File: config.mk
export PLATFORM = asap7
export DESIGN_NAME = apb_master_bridge
export DESIGN_NICKNAME = d
export VERILOG_FILES = /design/src/rtl/apb_master_bridge.sv
export SDC_FILE = /design/constraint.sdc
export NUM_CORES = 1
export LEC_CHECK = 0
export BUFFER_PORTS_ARGS = -buffer_cell BUFx2_ASAP7_75t_R
export CAP_MARGIN = 20
export CORE_ASPECT_RATIO = 0.9
export CORE_MARGIN = 1.5
export CORE_UTILIZATION = 60
export CORNER = WC
export DETAILED_ROUTE_END_ITERATION = 10
export PLACE_DENSITY = 0.84
export SLEW_MARGIN = 15
export SYNTH_ARGS = -nofsm -noshare
export SYNTH_HDL_FRONTEND = slang
export SYNTH_SLANG_ARGS = --single-unit
File: constraint.sdc
# times in ps, capacitances in fF
create_clock -name PCLK -period 880 [get_ports PCLK]
set_input_delay 88 -clock PCLK [delete_from_list [all_inputs] [get_ports PCLK]]
set_output_delay 88 -clock PCLK [all_outputs]
set_load 1 [all_outputs]
File: src/rtl/apb_master_bridge.sv
// APB4 master: CPU-side commands are queued in a FIFO and replayed as SETUP/ACCESS transfers,
// with one response per command (slave error, decode error or ACCESS timeout reported).
module apb_master_bridge #(
  parameter int ADDR_W     = 9,
  parameter int DATA_W     = 8,
  parameter int NUM_SLV    = 2,
  parameter int FIFO_DEPTH = 4,
  parameter int TIMEOUT    = 16,
  localparam int STRB_W    = DATA_W / 8
) (
  input  logic                      PCLK,
  input  logic                      PRESET,
  input  logic                      cmd_valid,
  output logic                      cmd_ready,
  input  logic                      cmd_write,
  input  logic [ADDR_W-1:0]         cmd_addr,
  input  logic [DATA_W-1:0]         cmd_wdata,
  input  logic [STRB_W-1:0]         cmd_strb,
  output logic                      rsp_valid,
  input  logic                      rsp_ready,
  output logic [DATA_W-1:0]         rsp_rdata,
  output logic                      rsp_err,
  output logic                      rsp_timeout,
  output logic [NUM_SLV-1:0]        PSEL,
  output logic                      PENABLE,
  output logic                      PWRITE,
  output logic [ADDR_W-1:0]         PADDR,
  output logic [DATA_W-1:0]         PWDATA,
  output logic [STRB_W-1:0]         PSTRB,
  input  logic [NUM_SLV-1:0]        PREADY,
  input  logic [NUM_SLV*DATA_W-1:0] PRDATA,
  input  logic [NUM_SLV-1:0]        PSLVERR
);

  localparam int SEL_W = (NUM_SLV > 1) ? $clog2(NUM_SLV) : 1;
  localparam int PTR_W = (FIFO_DEPTH > 1) ? $clog2(FIFO_DEPTH) : 1;
  localparam int CNT_W = PTR_W + 1;
  localparam int ENT_W = 1 + ADDR_W + DATA_W + STRB_W;
  localparam int TO_W  = (TIMEOUT > 0) ? $clog2(TIMEOUT + 1) : 1;
  localparam logic [TO_W-1:0]  TO_LAST  = TO_W'((TIMEOUT > 0) ? TIMEOUT - 1 : 0);
  localparam logic [CNT_W-1:0] FULL_CNT = CNT_W'(FIFO_DEPTH);

  typedef enum logic [1:0] {S_IDLE, S_SETUP, S_ACCESS, S_RESP} state_t;

  state_t            state_q;
  logic [TO_W-1:0]   to_cnt_q;

  logic [ENT_W-1:0]  mem_q [FIFO_DEPTH];
  logic [PTR_W-1:0]  wr_ptr_q, wr_ptr_d;
  logic [PTR_W-1:0]  rd_ptr_q, rd_ptr_d;
  logic [CNT_W-1:0]  count_q, count_d;
  logic              fifo_push, fifo_pop, fifo_empty;

  logic              head_write;
  logic [ADDR_W-1:0] head_addr;
  logic [DATA_W-1:0] head_wdata;
  logic [STRB_W-1:0] head_strb;
  logic [SEL_W-1:0]  head_idx;
  logic              head_dec_err;
  logic [NUM_SLV-1:0] head_onehot;

  logic [DATA_W-1:0] prdata_masked [NUM_SLV];
  logic [DATA_W-1:0] prdata_sel;
  logic              pready_sel, pslverr_sel, to_hit;

  // ---------------- command FIFO ----------------
  assign fifo_empty = (count_q == '0);
  assign cmd_ready  = (count_q != FULL_CNT);
  assign fifo_push  = cmd_valid && cmd_ready;
  // A command is launched only when the bus side is free: from IDLE or on the response handshake.
  assign fifo_pop   = !fifo_empty &&
                      ((state_q == S_IDLE) || ((state_q == S_RESP) && rsp_ready));

  always_comb begin
    wr_ptr_d = wr_ptr_q;
    rd_ptr_d = rd_ptr_q;
    count_d  = count_q;
    if (fifo_push) wr_ptr_d = wr_ptr_q + 1'b1;
    if (fifo_pop)  rd_ptr_d = rd_ptr_q + 1'b1;
    case ({fifo_push, fifo_pop})
      2'b10:   count_d = count_q + 1'b1;
      2'b01:   count_d = count_q - 1'b1;
      default: count_d = count_q;
    endcase
  end

  always_ff @(posedge PCLK) begin
    if (fifo_push) mem_q[wr_ptr_q] <= {cmd_write, cmd_addr, cmd_wdata, cmd_strb};
  end

  always_ff @(posedge PCLK) begin
    if (PRESET) begin
      wr_ptr_q <= '0;
      rd_ptr_q <= '0;
      count_q  <= '0;
    end else begin
      wr_ptr_q <= wr_ptr_d;
      rd_ptr_q <= rd_ptr_d;
      count_q  <= count_d;
    end
  end

  assign {head_write, head_addr, head_wdata, head_strb} = mem_q[rd_ptr_q];
  assign head_idx     = head_addr[ADDR_W-1 -: SEL_W];
  assign head_dec_err = (32'(head_idx) >= NUM_SLV);
  assign head_onehot  = NUM_SLV'(1) << head_idx;

  // ---------------- selected-slave return path ----------------
  genvar gi;
  generate
    for (gi = 0; gi < NUM_SLV; gi++) begin : g_rdata
      assign prdata_masked[gi] = PRDATA[gi*DATA_W +: DATA_W] & {DATA_W{PSEL[gi]}};
    end
  endgenerate

  always_comb begin
    prdata_sel = '0;
    for (int i = 0; i < NUM_SLV; i++) prdata_sel = prdata_sel | prdata_masked[i];
  end

  assign pready_sel  = |(PREADY & PSEL);
  assign pslverr_sel = |(PSLVERR & PSEL);
  assign to_hit      = (TIMEOUT > 0) && (to_cnt_q == TO_LAST);

  // ---------------- transfer FSM ----------------
  always_ff @(posedge PCLK) begin
    if (PRESET) begin
      state_q     <= S_IDLE;
      to_cnt_q    <= '0;
      PSEL        <= '0;
      PENABLE     <= 1'b0;
      PWRITE      <= 1'b0;
      PADDR       <= '0;
      PWDATA      <= '0;
      PSTRB       <= '0;
      rsp_valid   <= 1'b0;
      rsp_rdata   <= '0;
      rsp_err     <= 1'b0;
      rsp_timeout <= 1'b0;
    end else begin
      case (state_q)
        S_SETUP: begin
          state_q  <= S_ACCESS;
          PENABLE  <= 1'b1;
          to_cnt_q <= '0;
        end
        S_ACCESS: begin
          // PREADY in the last allowed cycle takes priority over the timeout abort.
          if (pready_sel) begin
            state_q     <= S_RESP;
            PSEL        <= '0;
            PENABLE     <= 1'b0;
            rsp_valid   <= 1'b1;
            rsp_rdata   <= PWRITE ? '0 : prdata_sel;
            rsp_err     <= pslverr_sel;
            rsp_timeout <= 1'b0;
          end else if (to_hit) begin
            state_q     <= S_RESP;
            PSEL        <= '0;
            PENABLE     <= 1'b0;
            rsp_valid   <= 1'b1;
            rsp_rdata   <= '0;
            rsp_err     <= 1'b1;
            rsp_timeout <= 1'b1;
          end else begin
            to_cnt_q <= to_cnt_q + 1'b1;
          end
        end
        S_RESP: begin
          if (rsp_ready) begin
            rsp_valid <= 1'b0;
            state_q   <= S_IDLE;
          end
        end
        default: ;
      endcase

      // Launch overrides the case above (shared by IDLE and the RESP handshake).
      if (fifo_pop) begin
        to_cnt_q <= '0;
        if (head_dec_err) begin
          state_q     <= S_RESP;
          PSEL        <= '0;
          rsp_valid   <= 1'b1;
          rsp_rdata   <= '0;
          rsp_err     <= 1'b1;
          rsp_timeout <= 1'b0;
        end else begin
          state_q <= S_SETUP;
          PSEL    <= head_onehot;
          PWRITE  <= head_write;
          PADDR   <= head_addr;
          PWDATA  <= head_wdata;
          PSTRB   <= head_write ? head_strb : '0;
        end
      end
    end
  end

endmodule

Word level (Yosys, flattened, before mapping)
Memory sizes are Yosys's and may differ from the RTL's. A register that Yosys moved wholly into a read port is not among the register bits.
Index checks and enable logic that the tools add are counted.

word-level totals
  input port bits = 43
  register bits = 47
  memories = 1
  memory bits (writable) = 76

memory list
  name   words  width  rd ports  clocked after Yosys merged registers in  write ports  RTL line  RTL
  mem_q  4      19     1         1                                        1            48        logic [ENT_W-1:0] mem_q [FIFO_DEPTH];

cells by class
  equality and inequality tests = 13
  reductions and logical operators = 25
  bitwise gates (word level) = 5
  mux-type cells = 30
  shift-type cells = 1
  $add $sub $neg = 5

operator list
  kind                   number
  $mux W8                3
  $mux W2                9
  $and A8 B8 Y8          2
  $reduce_and A3 Y1      4
  $mux W1                11
  $mux W5                2
  $pmux W5 S2            1
  $reduce_bool A2 Y1     5
  $ne A3 B3 Y1 const B   3
  $or A8 B8 Y8           1
  $eq A2 B2 Y1 const B   3
  $ne A2 B2 Y1 const B   3
  $pmux W2 S3            1
  $pmux W3 S2            1
  $reduce_and A2 Y1      3
  $reduce_bool A3 Y1     2
  $reduce_or A2 Y1       3
  $add A5 B1 Y5 const B  1
  $eq A5 B4 Y1 const B   1
  $add A2 B1 Y2 const B  2
  $and A2 B2 Y2          2
  $eq A2 B1 Y1 const B   2
  $ne A4 B4 Y1 const B   1
  $pmux W1 S2            2
  9 further kinds        11

Logic depth before layout (Yosys ltp)
Gate-level depths: netlist of the first run.

  depth after elaboration = 6
  depth in mapped cells = 7
  depth with buffers taken out = 5

Least setup slack after synthesis of the first run
Ideal clock, no wire load.

  path type = register to register
  start = register state_q[0]
  end = register PADDR[0]
  library setup time = 7.9 ps
  clock period less this slack = 407.1 ps
  stages on the path, launching flop included = 8
  arrival time = 399.1 ps
  slack = 472.9 ps
  data required time = 872.1 ps
  path buffers = 2
  cell sequence = DFFHQNx1 -> OR2x2 -> OA21x2 -> OR2x6 -> BUFx12f -> OR3x1 -> OA211x2 -> BUFx6f

between the ends
  cells in the longest elaborated chain, start to end = 4
  elaborated cells between the ends (all ways) = 5
  those cells by class = eq/ne: 1; reduce/logical: 4

ends and longest elaborated chain
  what                      RTL line  RTL
  start: declaration        45        state_t state_q;
  start signal: assignment  128       state_q <= S_IDLE;
  start signal: assignment  143       state_q <= S_ACCESS;
  start signal: assignment  150       state_q <= S_RESP;
  $eq A2 B2 Y1              72        ((state_q == S_IDLE) || ((state_q == S_RESP) && rsp_ready));
  $logic_and A1 B1 Y1       72
  $logic_or A1 B1 Y1 *      72
  $logic_and A1 B1 Y1 *     71        assign fifo_pop = !fifo_empty &&
  end signal: assignment    192       PADDR <= head_addr;
  end: declaration          27        output logic [ADDR_W-1:0] PADDR,

Every way passes the cells marked *; elsewhere a longest branch is shown, timed or not.
A chain may end at the register's enable or synchronous reset.

Final worst setup path of the first run
  start = register count_q[1]
  end = memory mem_q[3][18] (netlist bit)

between the ends
  cells in the longest elaborated chain, start to end = 4

ends and longest elaborated chain
  what                           RTL line  RTL
  start: declaration             51        logic [CNT_W-1:0] count_q, count_d;
  start signal: assignment       99        count_q <= count_d;
  $ne A3 B3 Y1                   68        assign cmd_ready = (count_q != FULL_CNT);
  $logic_and A1 B1 Y1            69        assign fifo_push = cmd_valid && cmd_ready;
  $mux W1                        88        if (fifo_push) mem_q[wr_ptr_q] <= {cmd_write, cmd_addr, cmd_wdata, cmd_strb};
  $mux W1 (not written as such)  88
  end: declaration               48

No other way between the ends.

==> impl_metrics.yaml, run 1 <==
outcome:
  run_status: "complete, no violations"
timing:
  slew-limit-headroom_pct: 18.8
  slew_violations: 0
  timing_worst_slew_pin_value_ps: 260
  timing.final.crit_share_pct: 62.1
  grt_setup_unrepaired: "false"
  final_setup_violation_count: 0
  period_needed_ps: 547
  final_clock_skew_ps: 9.61
  timing_hold_violations_final: 0
  tns_ps: 0
  fmaxAchievable_mhz: 1830
  whs_ps: 5.50
synthesis:
  yosysSeqAreaShare_pct: 43.7
  syn-cell-area_sq_um: 83.5
  synth_async_sr_flop_share_pct: 0
  avgSynthCellArea_sq_um: 0.127
  cells_after_synthesis: 655
  syn-num-nets: 698
  synth_ff_type: "DFFHQNx1_ASAP7_75t_R"
  yosysWarningCount: 1
  synth.ff_latch_count: 125
  synth_cell_types: 33
final_layout:
  drive_above_1_share_pct: 32.0
  diodes: 0
  finalNonFillerCells: 804
  layout_common_cells: "124 x DFFHQNx1_ASAP7_75t_R, 94 x BUFx2_ASAP7_75t_R, 87 x INVx1_ASAP7_75t_R, 87 x AO21x1_ASAP7_75t_R, 80 x NOR2x1_ASAP7_75t_R"
  areaGrowthSynthToFinish_pct: 11.7
  final_nets: 752
  finalCoreUtilization_pct: 67.8
  layout_commonest_cell: "DFFHQNx1_ASAP7_75t_R"
detailed_routing:
  number_of_antenna_violating_nets_in_the_routed_design: 0
  detail_route.first_pass.iterations: 4
  drt_drc: 0
  routed_wire_length_per_instance_microns: 1.85
  drt_iter0_markers: 171
  drt-vias-per-instance: 6.92
  num_vias: 5563
  finalWirelength_mm: 1.49
setup_path:
  cp.arrival_ps: 659
  worst_setup_path_type: "register to register"
  r2r-end: "mem_q[3][18]"
  crit_path_max_fanout: 22
  startpoint_kind_of_the_worst_setup_timing_path: "register"
  worst_setup_path_start: "count_q[1]"
  timing.critical_path.cells: "NAND2x1, OA21x2, AND3x1, BUFx2, NOR2x1, AO21x1"
  crit-reg2reg-launch: "count_q[1]"
  timing.reg2reg.worst_path_depth: 6
  reg2reg_slack_ps: 333
  endpoint_kind: "register"
  critPathCapture: "mem_q[3][18]"
  critPathMaxStageDelay_ps: 135
  worst_ep_required_time_ps: 992
  timing.critical_path.slowest_stage_cell: "AND3x1_ASAP7_75t_R"
grt:
  gr_layer_usage_m4_pct: 3.17
  vias_in_the_first_global_route: 4982
  gr-total-overflow: 0
  global_route_wire_length_before_repair_mm: 2.37
  grt_max_degree: 52
  grt_busiest_layer: "M2"
  track_usage_pct: 8.29
  m3_usage_pct: 15.9
  groute.layer.m2.usage_pct: 19.2
die:
  core_sq_um: 137
  die_y_microns: 14.2
  start_util_pct: 60.7
  die_width_microns: 15.4
  row_count: 41
  floorplan.die_area_sq_um: 219
  ioPinCount: 77
clock_network:
  cts_tree: "done"
  clock_sinks: 125
  cts_htree_levels: 4
  clockRootBuffer: "BUFx4_ASAP7_75t_R"
  clock_path_buffers: 2
  cts_setup_buffers: 0
  clk_pin_slew_worst_paths_ps: 24
  cts_made_buffers: 17
  clkLatencyLatePin_ps: 124
place:
  dp_cells: 757
  globalplace.congestion: 0.551
  place_hpwl_mm: 1.00
  placement.io_buffers: 76
hold_path:
  critical_hold_path_startpoint: "cmd_wdata[0]"
  worst_hold_path_type: "input port to register"
power:
  total_power_mw: 0.614
  power_density_mw_per_mm2: 6590
  max-vdd-ir-drop_mv: 2.50
  p_leak_nw: 1130
flow_run:
  max_cap_violations: 0
==> synth_stat cells, types with 4 or more instances <==
cell type,count,share of area (%)
BUFx3_ASAP7_75t_R,7,0.73
NAND2x1_ASAP7_75t_R,44,4.6
INVx1_ASAP7_75t_R,87,4.6
NOR2x1_ASAP7_75t_R,80,8.4
OA21x2_ASAP7_75t_R,15,1.8
DFFHQNx1_ASAP7_75t_R,125,44
XNOR2x2_ASAP7_75t_R,4,0.77
AO21x1_ASAP7_75t_R,87,9.1
BUFx5_ASAP7_75t_R,4,0.56
AND3x1_ASAP7_75t_R,13,1.4
OR3x1_ASAP7_75t_R,25,2.6
BUFx6f_ASAP7_75t_R,16,2.8
AND2x2_ASAP7_75t_R,15,1.6
AND4x1_ASAP7_75t_R,10,1.2
OA211x2_ASAP7_75t_R,60,8.4
BUFx2_ASAP7_75t_R,33,2.9
AO22x1_ASAP7_75t_R,9,1.4
==> power by group <==
group / switching, mW / leakage, nW / internal, mW
registers: 0.0359 / 365 / 0.213
logic: 0.0882 / 635 / 0.107
clock network: 0.0534 / 132 / 0.116
total: 0.177 / 1130 / 0.436
==> cell families after synthesis <==
logic type,Yosys count,share of synthesized area [%]
AND/OR/NAND/NOR,198,21.4
AO/OA/AOI/OAI,178,21.9
buffers and inverters,149,12.2
flip-flops,125,43.7
XOR/XNOR,5,0.960
==> layout make-up <==
class                   count  area, sq um
fillers                   660         44.3
multi-input cells         381         36.9
flip-flops and latches    125         36.5
repair buffers             97         7.26
clock buffers              28         6.11
inverters                  87         3.81
well taps                  82         2.39
clock inverters             4        0.292
==> per-stage QoR <==
step | setup slack (ps) | instance area [sq um]
after detailed placement | 344 | 85.6
after global placement | 351 | 85.6
after global routing | 310 | 93.2
after CTS | 333 | 92.1
after floorplan | 473 | 83.5
final | 333 | 93.2
==> sequential cells by signal, indices dropped and copies added (netlist names), 3 cells and up, named ones only <==
name	cells
mem_q	76
PADDR	9
PWDATA	8
rsp_rdata	8
to_cnt_q	5
count_q	3
==> critical path, delay by kind of cell, from the launching register on <==
kind,cells,cell delay [ps]
buffers and inverters,1,124
AO/OA/AOI/OAI,2,95
AND/OR/NAND/NOR,3,211
flip-flops,1,98
==> worst min path at each step <==
stage                   to  slack, ps  cells past startpoint
2_1_floorplan        PSTRB         75                      1
3_3_place_gp         PSTRB         78                      1
3_5_place_dp         PSTRB         78                      1
4_1_cts        mem_q[2][9]        0.1                      2
5_1_grt        mem_q[3][7]      -0.08                      2
6_report       mem_q[3][1]          6                      2
==> layer usage <==
metal | wire length, microns | vias to the layer above
M1 | - | 2258
M4 | 158 | 42
M7 | 0 | -
M6 | 0 | 0
M2 | 598 | 2941
M3 | 688 | 322
M5 | 41 | 0
==> what timing repair did <==
| item | CTS | global route |
|---|---|---|
| endpoints found under the hold margin | 3 | 20 |
| gates resized for setup | 0 | 0 |
| hold buffers | 2 | 11 |
Power figures use the tool's default switching activity.
==> run 2, diff against run 1 <==
--- a/config.mk
+++ b/config.mk
@@ -9,10 +9,10 @@
 export CAP_MARGIN = 20
 export CORE_ASPECT_RATIO = 0.9
 export CORE_MARGIN = 1.5
-export CORE_UTILIZATION = 60
+export CORE_UTILIZATION = 59
 export CORNER = WC
 export DETAILED_ROUTE_END_ITERATION = 10
-export PLACE_DENSITY = 0.84
+export PLACE_DENSITY = 0.83
 export SLEW_MARGIN = 15
 export SYNTH_ARGS = -nofsm -noshare
 export SYNTH_HDL_FRONTEND = slang
==> constraint.sdc (replaced) <==
# times in ps, capacitances in fF
create_clock -name PCLK -period 540 [get_ports PCLK]
set_input_delay 54 -clock PCLK [delete_from_list [all_inputs] [get_ports PCLK]]
set_output_delay 54 -clock PCLK [all_outputs]
set_load 1 [all_outputs]
==> run 2 against run 1 <==
Compared with the run above: critical path depth shrank 1; first-iteration DRC count shrank 25%; wire length shrank 0.20%; combinational power grew 68%; hold slack lost 1.6 ps; setup slack lost 250 ps; critical endpoint is now count_q[0]; largest cell class unchanged.
==> impl_metrics.yaml, run 2 (synthesis gave the netlist of run 1 again) <==
timing:
  timing_worst_slew_pin_value_ps: 222
  final_clock_skew_ps: 7.89
  slew_violations: 0
  tns_ps: 0
  timing.final.crit_share_pct: 83.8
  slew-limit-headroom_pct: 30.6
  timing_hold_violations_final: 0
  grt_setup_unrepaired: "false"
  fmaxAchievable_mhz: 2210
  final_setup_violation_count: 0
  period_needed_ps: 452
  whs_ps: 3.86
setup_path:
  worstSetupPathDepth: 5
  timing.critical_path.cells: "OR2x2, OA21x2, NOR2x1, XNOR2x2, AND2x2"
  endpoint_kind: "register"
  critPathTopFamily: "simple AND/OR/NAND/NOR gates"
  reg2reg_slack_ps: 88
  r2r-end: "count_q[0]"
  cp.arrival_ps: 566
  worst_setup_path_type: "register to register"
  crit_path_max_fanout: 21
  timing.reg2reg.worst_path_depth: 5
  critical_path_buf_inv_count: 0
  crit-reg2reg-launch: "state_q[0]"
  startpoint_kind_of_the_worst_setup_timing_path: "register"
  timing.critical_path.slowest_stage_cell: "NOR2x1_ASAP7_75t_R"
  worst_ep_required_time_ps: 653
  critPathMaxStageDelay_ps: 111
hold_path:
  critical_hold_path_startpoint: "PRESET"
  timing.hold.worst_path_depth: 4
  worst_hold_path_type: "input port to register"
  holdPathEnd: "rsp_timeout"
final_layout:
  layout_common_cells: "125 x BUFx2_ASAP7_75t_R, 124 x DFFHQNx1_ASAP7_75t_R, 87 x INVx1_ASAP7_75t_R, 87 x AO21x1_ASAP7_75t_R, 80 x NOR2x1_ASAP7_75t_R"
  layout_commonest_cell: "BUFx2_ASAP7_75t_R"
  diodes: 0
  finalCoreUtilization_pct: 68.4
  biggestRegsByFlops: "mem_q: 76 flops, PADDR: 9 flops"
  final_nets: 783
  top_register: "mem_q"
  areaGrowthSynthToFinish_pct: 13.2
  drive_above_1_share_pct: 34.6
  number_of_flip_flops_under_the_largest_register_name: 76
die:
  start_util_pct: 60.5
  core_sq_um: 138
  die_y_microns: 14.3
  die_width_microns: 15.5
  floorplan.die_area_sq_um: 222
  ioPinCount: 77
  row_count: 41
clock_network:
  clock_sinks: 125
  clock_path_buffers: 2
  cts_made_buffers: 17
  cts_htree_levels: 4
  clockRootBuffer: "BUFx4_ASAP7_75t_R"
  clk_pin_slew_worst_paths_ps: 21
  clkLatencyLatePin_ps: 123
  cts_resized: 0
  cts_tree: "done"
detailed_routing:
  finalWirelength_mm: 1.48
  number_of_antenna_violating_nets_in_the_routed_design: 0
  routed_wire_length_per_instance_microns: 1.78
  detail_route.first_pass.iterations: 4
  drt_drc: 0
  drt-vias-per-instance: 6.74
  drt_iter0_markers: 129
  num_vias: 5612
power:
  max-vdd-ir-drop_mv: 3.78
  power_density_mw_per_mm2: 10200
  p_leak_nw: 1140
grt:
  gr-total-overflow: 0
  grt_max_degree: 39
  vias_in_the_first_global_route: 5290
  global_route_wire_length_before_repair_mm: 2.46
  track_usage_pct: 8.33
flow_run:
  max_cap_violations: 0
place:
  place_hpwl_mm: 1.01
  globalplace.congestion: 0.570
  placement.io_buffers: 76
outcome:
  run_status: "complete, no violations"
run 2: cell types whose count changed in the layout (fill, tap and decap cells not counted):
cell | previous run | this run
BUFx10_ASAP7_75t_R | 19 | 21
BUFx5_ASAP7_75t_R | 0 | 1
BUFx6f_ASAP7_75t_R | 2 | 1
INVx3_ASAP7_75t_R | 4 | 2
BUFx24_ASAP7_75t_R | 4 | 1
BUFx2_ASAP7_75t_R | 94 | 125
BUFx3_ASAP7_75t_R | 3 | 4
run 2: area by class of cell:
class                      instances  area [sq um]
clock inverter                     2         0.146
fill                             703          43.6
multi-input combinational        381          36.9
sequential                       125          36.5
tap                               82          2.39
clock buffer                      28          5.28
inverter                          87          3.81
timing repair buffer             128          9.51
run 2: metrics by stage:
step	std cells	area (sq um)	total power [mW]	worst slack (ps)
finish	833	94.5	0.964	87.5
global route	833	94.5	0.997	74.8
CTS	832	94.4	0.966	91.0
detailed placement	760	85.9	0.727	98.9
global placement	760	85.9	0.721	102
floorplan	655	83.5	0.728	133
run 2: how the worst max path moves through the flow:
stage / start / endpoint / slack [ps]
after detailed placement: state_q[0] / count_q[0] / 99
after floorplan: state_q[0] / PADDR[0] / 133
after global routing: state_q[0] / count_q[0] / 75
final: state_q[0] / count_q[0] / 88
after CTS: state_q[0] / count_q[0] / 91
after global placement: state_q[0] / count_q[0] / 102
run 2: routing by layer:
layer	part of all wire, %	up-vias	wire length, microns	track usage, %
M1	-	2318	-	-
M2	40	2902	599	19.0
M3	46	337	685	15.9
M4	11	55	157	3.39
M5	2.8	0	41	2.49
M6	0	0	0	0
M7	0	-	0	0
run 2: repair_timing:
action | in CTS | in global routing
setup buffers | 0 | 0
hold buffers | 42 | 1
hold endpoints to repair | 82 | 2
endpoints found under the setup margin | 0 | 0
run 2: tightest hold or removal path: stages:
cell and delay [ps]:
BUFx2_ASAP7_75t_R 20, BUFx2_ASAP7_75t_R 35, OR3x1_ASAP7_75t_R 27, INVx1_ASAP7_75t_R 10
run 2: report_power, final:
| part | total [mW] | internal [mW] | switching (mW) |
|---|---|---|---|
| Combinational | 0.329 | 0.177 | 0.152 |
| Clock | 0.238 | 0.157 | 0.0801 |
| Sequential | 0.398 | 0.347 | 0.0501 |
==> run 3, diff against run 2 <==
--- a/config.mk
+++ b/config.mk
@@ -9,10 +9,10 @@
 export CAP_MARGIN = 20
 export CORE_ASPECT_RATIO = 0.9
 export CORE_MARGIN = 1.5
-export CORE_UTILIZATION = 59
+export CORE_UTILIZATION = 53
 export CORNER = WC
 export DETAILED_ROUTE_END_ITERATION = 10
-export PLACE_DENSITY = 0.83
+export PLACE_DENSITY = 0.79
 export SLEW_MARGIN = 15
 export SYNTH_ARGS = -nofsm -noshare
 export SYNTH_HDL_FRONTEND = slang
==> constraint.sdc (replaced) <==
# times in ps, capacitances in fF
create_clock -name PCLK -period 390 [get_ports PCLK]
set_input_delay 39 -clock PCLK [delete_from_list [all_inputs] [get_ports PCLK]]
set_output_delay 39 -clock PCLK [all_outputs]
set_load 1 [all_outputs]
==> run 3 against run 2 <==
Compared with the run above: register-to-register slack lost 78 ps; critical endpoint is now PWDATA[7]; utilization decreased by 4.2 points; power increased by 49%; clock-buffer cell count increased by 1; largest power group unchanged; die area increased by 9.0%; combinational power rose by 46%; sequential share of layout area decreased by 1.5 points; fmax rose by 19%; sequential power is 37% higher; critical path depth down 1; flip-flop and latch count unchanged; global-route usage is 0.50 points lower.
==> impl_metrics.yaml, run 3 (synthesis gave the netlist of run 1 again) <==
outcome:
  run_status: "complete, no violations"
detailed_routing:
  drt_drc: 0
  routed_wire_length_per_instance_microns: 1.80
  drt-vias-per-instance: 6.70
  finalWirelength_mm: 1.55
  num_vias: 5773
  detail_route.first_pass.iterations: 4
  number_of_antenna_violating_nets_in_the_routed_design: 0
  drt_iter0_markers: 112
power:
  power_density_mw_per_mm2: 14600
  p_leak_nw: 1220
  total_power_mw: 1.43
  max-vdd-ir-drop_mv: 5.91
final_layout:
  filler_cell_count_in_the_final_layout: 728
  biggestRegsByFlops: "mem_q: 76 flops, PADDR: 9 flops"
  top_register: "mem_q"
  number_of_flip_flops_under_the_largest_register_name: 76
  drive_above_1_share_pct: 36.6
  layout_common_cells: "139 x BUFx2_ASAP7_75t_R, 124 x DFFHQNx1_ASAP7_75t_R, 87 x INVx1_ASAP7_75t_R, 87 x AO21x1_ASAP7_75t_R, 80 x NOR2x1_ASAP7_75t_R"
  areaGrowthSynthToFinish_pct: 17.7
  diodes: 0
  finalCoreUtilization_pct: 64.2
  finalNonFillerCells: 861
  layout_commonest_cell: "BUFx2_ASAP7_75t_R"
  final_cell_area_sq_um: 98.2
  final_nets: 806
clock_network:
  clkLatencyLatePin_ps: 123
  cts_made_buffers: 17
  cts_tree: "done"
  cts_htree_levels: 4
  clock_sinks: 125
  clk_pin_slew_worst_paths_ps: 21
  clock_path_buffers: 2
  clockRootBuffer: "BUFx4_ASAP7_75t_R"
place:
  placement.io_buffers: 76
  dp_cells: 781
  globalplace.congestion: 0.567
  detailedPlace.worstSlack_ps: 19.2
  place_hpwl_mm: 1.08
  placement.cell_area_sq_um: 87.8
timing:
  period_needed_ps: 380
  timing_worst_slew_pin_value_ps: 121
  grt_setup_unrepaired: "false"
  slew-limit-headroom_pct: 62.1
  final_clock_skew_ps: 8.00
  final_setup_violation_count: 0
  timing_hold_violations_final: 0
  timing.final.crit_share_pct: 97.5
  fmaxAchievable_mhz: 2630
  whs_ps: 6.89
  slew_violations: 0
  tns_ps: 0
  post_layout_worst_setup_margin_ps: 9.74
setup_path:
  critical_path_buf_inv_count: 1
  critPathTopFamily: "flip-flops"
  timing.reg2reg.worst_path_depth: 4
  crit_path_max_fanout: 28
  timing.critical_path.slowest_stage_cell: "DFFHQNx3_ASAP7_75t_R"
  critPathMaxStageDelay_ps: 135
  worst_ep_required_time_ps: 502
  reg2reg_slack_ps: 10
  path_common_cell: "OA211x2_ASAP7_75t_R"
  endpoint_kind: "register"
  startpoint_kind_of_the_worst_setup_timing_path: "register"
  worstSetupPathDepth: 4
  timing.critical_path.cells: "BUFx6f, OA211x2, OR3x1, OA211x2"
  r2r-end: "PWDATA[7]"
  worst_setup_path_type: "register to register"
  cp.arrival_ps: 492
die:
  floorplan.die_area_sq_um: 242
  start_util_pct: 54.6
  core_sq_um: 153
  die_y_microns: 14.9
  row_count: 43
  ioPinCount: 77
  die_width_microns: 16.2
grt:
  grt_max_degree: 31
  vias_in_the_first_global_route: 5364
  m3_usage_pct: 15.1
  global_route_wire_length_before_repair_mm: 2.50
  gr_layer_usage_m4_pct: 2.93
  grt_busiest_layer: "M2"
  gr-total-overflow: 0
  track_usage_pct: 7.83
  groute.layer.m2.usage_pct: 18.3
hold_path:
  worst_hold_path_type: "input port to register"
  holdPathEnd: "state_q[1]"
  critical_hold_path_startpoint: "rsp_ready"
  timing.hold.worst_path_depth: 4
flow_run:
  max_cap_violations: 0
run 3: changes by cell type in the layout (fill, tap and decap cells not counted):
cell                delta
BUFx2_ASAP7_75t_R     +14
BUFx6f_ASAP7_75t_R     +5
BUFx24_ASAP7_75t_R     +4
BUFx10_ASAP7_75t_R     -1
BUFx3_ASAP7_75t_R      -1
BUFx4f_ASAP7_75t_R     +1
BUFx5_ASAP7_75t_R      +1
BUFx8_ASAP7_75t_R      +1
run 3: worst reg2reg max path, delay by kind of cell (launching register included):
kind                   cells  stage delay, ps
AND/OR/NAND/NOR            1              51
flip-flops                 1             135
AO/OA/AOI/OAI              2             124
buffers and inverters      1              60
run 3: layout make-up:
cell class	count	area, sq um	area share (%)
flip-flops and latches	125	36.5	37.1
multi-input cells	381	36.9	37.6
well taps	86	2.51	2.55
repair buffers	151	11.7	11.9
clock inverters	2	0.146	0.148
inverters	87	3.81	3.87
clock buffers	29	6.72	6.84
run 3: power by group:
part           internal [mW]  switching (mW)  total, mW
clock network          0.288           0.119      0.407
registers              0.480          0.0648      0.546
logic                  0.259           0.221      0.481
run 3: worst max-delay path by stage:
stage / endpoint / slack [ps] / from
after floorplan: PADDR[0] / -17 / state_q[0]
after global placement: PWDATA[7] / 24 / register
after detailed placement: PADDR[8] / 19 / state_q[0]
after CTS: PADDR[8] / 12 / state_q[0]
after global routing: mem_q[3][9] / 0.7 / count_q[1]
final: PWDATA[7] / 10 / register
run 3: routing by layer:
| layer | vias to the layer above | wire [microns] |
|---|---|---|
| M7 | - | 0 |
| M1 | 2365 | - |
| M2 | 3042 | 640 |
| M6 | 0 | 0 |
| M3 | 321 | 724 |
| M5 | 0 | 31 |
| M4 | 45 | 153 |
run 3: repair_timing:
| action | 4_1_cts | 5_1_grt |
|---|---|---|
| setup endpoints to repair | 0 | 14 |
| hold buffers | 47 | 0 |
| gates resized for setup | 0 | 1 |
| endpoints found under the hold margin | 86 | 0 |
| setup buffers | 0 | 2 |
